[src/rtl/hazard_pkg.sv]
// Shared encodings and types for the pipeline hazard controller.
package hazard_pkg;

   localparam int unsigned REG_W  = 5;
   localparam int unsigned SEL_W  = 2;
   localparam int unsigned WDOG_W = 16;
   localparam int unsigned PERF_W = 32;

   // Writeback source encodings of the execute-stage instruction.
   localparam logic [1:0] WB_ALU  = 2'b00;
   localparam logic [1:0] WB_LOAD = 2'b01;
   localparam logic [1:0] WB_PC4  = 2'b10;
   localparam logic [1:0] WB_IMMU = 2'b11;

   // Execute operand mux selects; 2'b11 is never produced.
   localparam logic [SEL_W-1:0] FWD_RF  = 2'b00;
   localparam logic [SEL_W-1:0] FWD_WB  = 2'b01;
   localparam logic [SEL_W-1:0] FWD_MEM = 2'b10;

   typedef enum logic [1:0] {
      ST_RUN      = 2'b00,
      ST_MEM_WAIT = 2'b01,
      ST_FAULT    = 2'b10
   } state_e;

   // Stall/flush strobes driven to the stage registers.
   typedef struct packed {
      logic stall_f;
      logic stall_d;
      logic stall_e;
      logic stall_m;
      logic flush_d;
      logic flush_e;
   } strobe_t;

endpackage

[src/rtl/fwd_sel.sv]
// Per-operand forwarding comparator: memory stage wins over writeback.
module fwd_sel
   import hazard_pkg::*;
(
   input  logic [REG_W-1:0] rs,
   input  logic [REG_W-1:0] rd_m,
   input  logic             rd_write_m,
   input  logic [REG_W-1:0] rd_w,
   input  logic             rd_write_w,
   output logic [SEL_W-1:0] sel_c
);

   // x0 is never forwarded since it always reads as zero.
   always_comb begin
      sel_c = FWD_RF;
      if (rd_write_m && (rd_m != '0) && (rd_m == rs)) begin
         sel_c = FWD_MEM;
      end else if (rd_write_w && (rd_w != '0) && (rd_w == rs)) begin
         sel_c = FWD_WB;
      end
   end

endmodule

[src/rtl/hazard_unit.sv]
// Hazard controller for the 5-stage RV32 core: forwarding selects,
// load-use / redirect / memory-wait strobes and a memory watchdog.
// Optional HAZARD_PERF_EN builds the stall/flush performance counters.
module hazard_unit
   import hazard_pkg::*;
#(
   parameter int unsigned MEM_TIMEOUT = 255
) (
   input  logic              clk,
   input  logic              rst_n,
   input  logic [REG_W-1:0]  rs1_d,
   input  logic [REG_W-1:0]  rs2_d,
   input  logic [REG_W-1:0]  rs1_e,
   input  logic [REG_W-1:0]  rs2_e,
   input  logic [REG_W-1:0]  rd_e,
   input  logic              rd_write_e,
   input  logic [1:0]        rd_write_src_e,
   input  logic              redirect_e,
   input  logic [REG_W-1:0]  rd_m,
   input  logic              rd_write_m,
   input  logic [REG_W-1:0]  rd_w,
   input  logic              rd_write_w,
   input  logic              mem_req_m,
   input  logic              mem_ready_m,
   output logic              stall_f,
   output logic              stall_d,
   output logic              stall_e,
   output logic              stall_m,
   output logic              flush_d,
   output logic              flush_e,
   output logic [SEL_W-1:0]  forwarding_rs1_e,
   output logic [SEL_W-1:0]  forwarding_rs2_e,
   output logic              mem_fault,
   output logic [PERF_W-1:0] stall_cycles,
   output logic [PERF_W-1:0] flush_count
);

   state_e            state;
   logic [WDOG_W-1:0] wdog;
   logic [WDOG_W-1:0] wdog_inc;
   logic              load_use;
   logic              waiting;
   strobe_t           strb;

   fwd_sel u_fwd_rs1 (
      .rs         (rs1_e),
      .rd_m       (rd_m),
      .rd_write_m (rd_write_m),
      .rd_w       (rd_w),
      .rd_write_w (rd_write_w),
      .sel_c      (forwarding_rs1_e)
   );

   fwd_sel u_fwd_rs2 (
      .rs         (rs2_e),
      .rd_m       (rd_m),
      .rd_write_m (rd_write_m),
      .rd_w       (rd_w),
      .rd_write_w (rd_write_w),
      .sel_c      (forwarding_rs2_e)
   );

   // Load in execute whose result is needed by the instruction in decode.
   assign load_use = rd_write_e && (rd_write_src_e == WB_LOAD) && (rd_e != '0) &&
                     ((rd_e == rs1_d) || (rd_e == rs2_d));

   // Outstanding memory access that is not completing this cycle.
   assign waiting  = !mem_ready_m && ((state == ST_MEM_WAIT) || mem_req_m);

   // Saturating watchdog increment; the counter never wraps.
   assign wdog_inc = (wdog == '1) ? wdog : wdog + WDOG_W'(1);

   // Strobes are combinational from state and inputs; wait > redirect > load-use.
   always_comb begin
      strb = '0;
      if (state == ST_RUN || state == ST_MEM_WAIT) begin
         if (waiting) begin
            strb.stall_f = 1'b1;
            strb.stall_d = 1'b1;
            strb.stall_e = 1'b1;
            strb.stall_m = 1'b1;
         end else if (redirect_e) begin
            strb.flush_d = 1'b1;
            strb.flush_e = 1'b1;
         end else if (load_use) begin
            strb.stall_f = 1'b1;
            strb.stall_d = 1'b1;
            strb.flush_e = 1'b1;
         end
      end else begin
         strb.stall_f = 1'b1;
         strb.stall_d = 1'b1;
         strb.stall_e = 1'b1;
         strb.stall_m = 1'b1;
      end
   end

   assign stall_f = strb.stall_f;
   assign stall_d = strb.stall_d;
   assign stall_e = strb.stall_e;
   assign stall_m = strb.stall_m;
   assign flush_d = strb.flush_d;
   assign flush_e = strb.flush_e;

   // Control FSM with watchdog and sticky fault; FAULT exits only through reset.
   always_ff @(posedge clk or negedge rst_n) begin
      if (!rst_n) begin
         state     <= ST_RUN;
         wdog      <= '0;
         mem_fault <= 1'b0;
      end else begin
         case (state)
            ST_RUN: begin
               if (mem_req_m && !mem_ready_m) begin
                  state <= ST_MEM_WAIT;
                  wdog  <= WDOG_W'(1);
               end
            end
            ST_MEM_WAIT: begin
               if (mem_ready_m) begin
                  state <= ST_RUN;
               end else if (32'(wdog) >= MEM_TIMEOUT) begin
                  state     <= ST_FAULT;
                  mem_fault <= 1'b1;
               end else begin
                  wdog <= wdog_inc;
               end
            end
            ST_FAULT: begin
               mem_fault <= 1'b1;
            end
            default: begin
               state <= ST_RUN;
            end
         endcase
      end
   end

`ifdef HAZARD_PERF_EN
   logic [PERF_W-1:0] stall_cnt;
   logic [PERF_W-1:0] flush_cnt;

   // Free-running performance counters, wrapping modulo 2^32.
   always_ff @(posedge clk or negedge rst_n) begin
      if (!rst_n) begin
         stall_cnt <= '0;
         flush_cnt <= '0;
      end else begin
         if (strb.stall_f) begin
            stall_cnt <= stall_cnt + PERF_W'(1);
         end
         if (strb.flush_e) begin
            flush_cnt <= flush_cnt + PERF_W'(1);
         end
      end
   end

   assign stall_cycles = stall_cnt;
   assign flush_count  = flush_cnt;
`else
   assign stall_cycles = '0;
   assign flush_count  = '0;
`endif

endmodule
[config.mk]
export PLATFORM = ihp-sg13g2
export DESIGN_NAME = hazard_unit
export DESIGN_NICKNAME = d
export VERILOG_FILES = /design/src/rtl/hazard_pkg.sv /design/src/rtl/fwd_sel.sv /design/src/rtl/hazard_unit.sv
export SDC_FILE = /design/constraint.sdc
export NUM_CORES = 1
export LEC_CHECK = 0
export BUFFER_PORTS_ARGS = -buffer_cell sg13g2_buf_2
export CAP_MARGIN = 20
export CORE_UTILIZATION = 29
export DETAILED_ROUTE_END_ITERATION = 8
export GPL_TIMING_DRIVEN = 0
export PLACE_DENSITY_LB_ADDON = 0.05
export SYNTH_ARGS = -nofsm -noshare
export SYNTH_HDL_FRONTEND = slang
export SYNTH_SLANG_ARGS = --single-unit
[constraint.sdc]
create_clock -name clk -period 1.3 [get_ports clk]
set_clock_uncertainty 0.2 [all_clocks]
set_input_delay 0 -clock clk [delete_from_list [all_inputs] [get_ports clk]]
set_output_delay 0 -clock clk [all_outputs]
set_load 0.03 [all_outputs]
==> results of run 1 <==
-- cell type report --
type / instances / share of cell area [%]
tie cells: 64 / 11.7
plain buffers: 67 / 12.2
clock inverters: 1 / 0.137
multi-input cells: 116 / 33.8
flip-flops and latches: 19 / 23.5
clock buffers: 5 / 1.83
repair buffers: 70 / 15.8
inverters: 7 / 0.959
-- per-layer routing --
metal   vias up  track usage [%]  share of wire (%)
Metal2      622             12.8                 53
Metal1      857                -                  -
Metal3       19             8.95                 46
Metal4        0                0               0.97
Metal5        -                0                  0
-- kinds of logic after synthesis --
family | Yosys count | share of synthesized area [%]
buf+inv | 74 | 18.9
simple gates | 65 | 23.7
xor+xnor | 34 | 17.8
flops | 19 | 33.5
compound gates | 16 | 5.23
mux | 1 | 0.654
other cells | 1 | 0.261
-- per-stage QoR --
| stage | setup slack, ns | hold slack, ns | instance area (µm²) |
|---|---|---|---|
| final | 0.0464 | 0.0266 | 3970 |
| after global routing | -0.0362 | 0.0443 | 3970 |
| after CTS | 0.000174 | 0.0295 | 3900 |
| after detailed placement | -0.100 | 0.0471 | 3760 |
| after global placement | -0.0883 | 0.0464 | 3730 |
| after floorplan | 0.0684 | -0.103 | 3230 |
-- critical path: cells and delay by family --
family	cells	cell delay, ns
muxes	1	0.16
and+or+nand+nor	4	0.53
buffers and inverters	2	0.43
-- flip-flops by register name, indices dropped and copies added (netlist names) --
name / count
state: 2
mem_fault: 1
wdog: 16
-- power breakdown --
part	internal, mW	total, mW	switching (mW)
clock network	0.144	0.279	0.135
logic	0.107	0.294	0.187
registers	0.779	0.779	0.000477
total	1.03	1.35	0.323
-- cells in the mapped netlist (3+ instances only) --
library cell	n	area (µm²)
a21oi_1	11	99.8
and2_1	13	118
buf_1	67	486
dfrbpq_1	19	931
inv_1	7	38.1
nand2b_1	4	36.3
nand3_1	9	81.6
nand3b_1	3	38.1
nand4_1	4	43.5
nor2_1	9	65.3
nor4_1	7	76.2
o21ai_1	5	45.4
or4_1	4	58.1
xnor2_1	16	232
xor2_1	18	261
-- timing repair --
| action | 4_1_cts | 5_1_grt |
|---|---|---|
| gates resized for setup | 2 | 5 |
| endpoints found under the hold margin | 12 | 0 |
| gates cloned | 0 | 0 |
| pin swaps | 1 | 9 |
| setup buffers | 2 | 7 |
| hold buffers | 2 | 0 |
| setup endpoints to repair | 2 | 6 |
-- how the worst min path moves through the flow --
stage | startpoint | end | slack (ns)
after CTS | rst_n | wdog[12] | 0.03
final | rst_n | wdog[12] | 0.03
after detailed placement | redirect_e | flush_d | 0.05
after global placement | redirect_e | flush_d | 0.05
after global routing | rst_n | wdog[12] | 0.04
after floorplan | rst_n | mem_fault | -0.10
==> metrics.yaml, run 1 <==
path_max_fanout: 5
finalWirelength_um: 6820
post-dp-hpwl_um: 5780
max_freq_ghz: 0.798
crit_chain: "dlygate4sd3_1 -> buf_2 -> or2_1 -> and2_1 -> and2_1 -> nand4_1 -> mux2_1"
final_max_slew_viol_count: 0
metal3_length_um: 3150
metal2_length_um: 3600
rsz0062_at_grt: "true"
grt_antenna_before_repair: 0
register_area_um2: 934
via_per_inst: 4.29
mostFrequentLayoutCell: "buf_1"
slowest_delay_ns: 0.35
power_density_nw_per_um2: 341
clockRootBuffer: "buf_4"
final_cell_mix: "79 x buf_1, 64 x tielo, 56 x buf_2"
wl_metal4_um: 66
start_kind: "primary input"
cp-endpoint: "wdog[3]"
worstHoldPathType: "in -> async"
synth_area_per_cell_um2: 13.2
core_area_um2: 9210
setup_tns_ns: 0
die_w_um: 133
place_congestion: 0.548
drv_fanout: 0
numCtsBuffers: 5
crit_arrival_ns: 1.13
grt_pass1_wl_um: 10400
area_growth_pct: 43.1
dp_cells: 332
worstRegToRegCells: 5
final_cells: 349
synth.yosys.seq_area_share_pct: 33.5
timing_hold_violations_final: 0
cp_common_cell: "and2_1"
syn_inst: 210
dr.pass1.iters: 4
postRouteAntennaNets: 0
diodes: 0
die_h_um: 133
wl_per_cell_um: 19.6
synth_top_flop_cell: "dfrbpq_1"
finalCritPeriodShare_pct: 96.4
clockBufferDepth: 2
period_needed_ns: 1.25
grt_use_total_pct: 5.34
slew_headroom_pct: 86.5
globalRoute.totalOverflow: 0
grt_max_degree: 9
die_area_um2: 17600
io_buffer_count: 55
cp_slowest_cell: "dlygate4sd3_1"
vias: 1498
cts.clk_slew.worst_paths_ns: 0.04
path_class: "in -> reg"
reg2reg_to: "wdog[3]"
ios: 120
nNetsFinal: 395
cp-end-kind: "flip-flop"
peakVddDrop_uv: 4880
total_power_mw: 1.35
ys_types: 25
htreeDepth: 2
grt_pass1_vias: 1644
cp.required_ns: 1.17
drtIter0Drc: 55
synth-seq-cells: 19
clock_latency_ns: 0.19
cts_tree: "built"
crit_start: "mem_req_m"
cts_sinks: 19
p_leak_nw: 339
fill_cells: 607
r2r_start: "state[0]"
drcViolationCount: 0
drive_above_1_share_pct: 20.3
multiInputGateArea_um2: 1340
status: "complete, no violations"
report.final.setup_viol: 0
worst_slew_pin_slew_ns: 0.338
start_util_pct: 30.1
maxCapViolations: 0
synth_area_um2: 2780
yosysWarnings: 1
row_count: 25
taps: 0
final_core_util_pct: 43.1
ff2ff_setup_slack_ns: 0.06
No activity file was read; power rests on OpenSTA's default activity.
==> run 2: changes to the inputs <==
--- a/config.mk
+++ b/config.mk
@@ -8,6 +8,7 @@
 export BUFFER_PORTS_ARGS = -buffer_cell sg13g2_buf_2
 export CAP_MARGIN = 20
 export CORE_UTILIZATION = 29
+export CTS_BUF_LIST = sg13g2_buf_8 sg13g2_buf_16
 export DETAILED_ROUTE_END_ITERATION = 8
 export GPL_TIMING_DRIVEN = 0
 export PLACE_DENSITY_LB_ADDON = 0.05
==> run 2 against run 1 <==
Compared with the run above:
- the flow now finishes with violations (hold timing)
- combinational power about the same
- utilization up 0.89 points
- clock-buffer cell count stayed put
- die area did not move
- wire length down 0.78%
==> metrics.yaml, run 2 (synthesis results as in run 1) <==
drcViolationCount: 0  # unchanged
p_leak_nw: 335  # -1.1%
grt_pass1_vias: 1630  # -0.85%
area_growth_pct: 46.0
clock_latency_ns: 0.14  # -0.05 ns
cp-end-kind: "flip-flop"
cp_slowest_cell: "dlygate4sd3_1"
cp.required_ns: 1.12  # -0.05 ns
vias: 1507  # +0.60%
drv_fanout: 0  # unchanged
die_area_um2: 17600  # unchanged
timing_hold_violations_final: 1  # +1
top_register: "wdog"
diodes: 0  # unchanged
largest_reg_flops: 16  # unchanged
dp_cells: 332  # unchanged
finalCritPeriodShare_pct: 95.2  # -1.2 points
row_count: 25  # unchanged
place_congestion: 0.548  # unchanged
slowest_delay_ns: 0.38  # +0.03 ns
via_per_inst: 4.29  # about the same
grt_max_degree: 9  # unchanged
io_buffer_count: 55  # unchanged
nNetsFinal: 397  # +0.51%
core_area_um2: 9210  # unchanged
path_class: "reg -> reg"
maxCapViolations: 0  # unchanged
rsz0062_at_grt: "true"
biggestRegsByFlops: "wdog x16, state x2, mem_fault x1"
max_freq_ghz: 0.808  # +1.2%
peakVddDrop_uv: 5750  # +18%
grt_use_total_pct: 5.24  # -0.098 points
multiInputGateArea_um2: 1340  # unchanged
drive_above_1_share_pct: 20.8  # +0.45 points
final_cell_mix: "79 x buf_1, 64 x tielo, 56 x buf_2"
final_cells: 351  # +0.57%
worst_slew_pin_slew_ns: 0.335  # -0.00341 ns
ios: 120  # unchanged
clockRootBuffer: "buf_8"
slew_headroom_pct: 86.6  # +0.14 points
final_max_slew_viol_count: 0  # unchanged
cp_top_family: "buffers and inverters"
cts_sinks: 19  # unchanged
taps: 0  # unchanged
clockBufferDepth: 2  # unchanged
path_buf_inv: 2  # unchanged
start_util_pct: 30.1  # unchanged
dr.pass1.iters: 4  # unchanged
start_kind: "flip-flop"
fill_cells: 604  # -0.49%
globalRoute.totalOverflow: 0  # unchanged
crit_arrival_ns: 1.06  # -0.07 ns
die_w_um: 133  # unchanged
cts_tree: "built"
worstHoldPathType: "in -> reg"
path_max_fanout: 6  # +1
register_area_um2: 938  # +0.39%
drtIter0Drc: 64  # +16%
wl_per_cell_um: 19.3  # -1.3%
report.final.setup_viol: 0  # unchanged
violations: "hold timing"
cts.clk_slew.worst_paths_ns: 0.03  # about the same
crit_chain: "nor2_2 -> dlygate4sd3_1 -> buf_1 -> nand3_1 -> nand3b_1"
whs_ns: -0.000395  # -0.0270 ns
finalWirelength_um: 6770  # -0.78%
grt_pass1_wl_um: 10300  # -1.5%
grt_antenna_before_repair: 0  # unchanged
numCtsBuffers: 5  # unchanged
power_density_nw_per_um2: 374  # +9.9%
htreeDepth: 2  # unchanged
period_needed_ns: 1.24  # -0.0155 ns
mostFrequentLayoutCell: "buf_1"
setup_tns_ns: 0  # unchanged
die_h_um: 133  # unchanged
total_power_mw: 1.52  # +12%
final_core_util_pct: 44.0  # +0.89 points
postRouteAntennaNets: 0  # unchanged
status: "finished with violations"
post-dp-hpwl_um: 5780  # unchanged
run 2: where the power goes:
part	switching [mW]	internal (mW)
clock	0.155	0.285
combinational	0.187	0.107
sequential	0.000470	0.782
run 2: cell type report:
type                            count  area share, %
Buffer                             67           12.0
Clock buffer                        5           2.91
Clock inverter                      1          0.134
Inverter                            7          0.940
Multi-Input combinational cell    116           33.1
Sequential cell                    19           23.1
Tie cell                           64           11.5
Timing Repair Buffer               72           16.3
run 2: routing by layer:
metal   vias up  GRT usage (%)  routed length (µm)
Metal1      861              -                   -
Metal2      631           12.5                3530
Metal3       15           8.87                3190
Metal4        0              0                  56
Metal5        -              0                   0
run 2: worst register-to-register path, delay by kind of cell, from the launching register on:
kind,cells,stage delay (ns)
flip-flops,1,0.21
buffers and inverters,2,0.45
AND/OR/NAND/NOR,3,0.25
run 2: worst paths after layout:
check                                 start   endpoint  slack, ns  cells past startpoint
worst max-delay path               state[1]  mem_fault       0.06                      5
worst min-delay path            mem_ready_m    wdog[2]    -0.0004                      6
worst max register to register     state[1]  mem_fault       0.06                      5
worst min register to register     wdog[12]   wdog[12]       0.08                      1
max in group asynchronous             rst_n    wdog[5]       0.64                      3
min in group asynchronous             rst_n   wdog[11]       0.08                      2
run 2: what timing repair did:
item | 4_1_cts | 5_1_grt
hold endpoints to repair | 8 | 6
gates resized for setup | 2 | 7
setup endpoints to repair | 2 | 4
cloned | 0 | 0
pin swaps | 1 | 7
setup buffers | 1 | 8
run 2: per-stage QoR:
stage,worst slack (ns),instance area (µm²)
2_1_floorplan,0.0684,3230
3_3_place_gp,-0.0883,3730
5_1_grt,-0.0229,4050
4_1_cts,0.00937,3910
3_5_place_dp,-0.100,3760
6_report,0.0619,4050
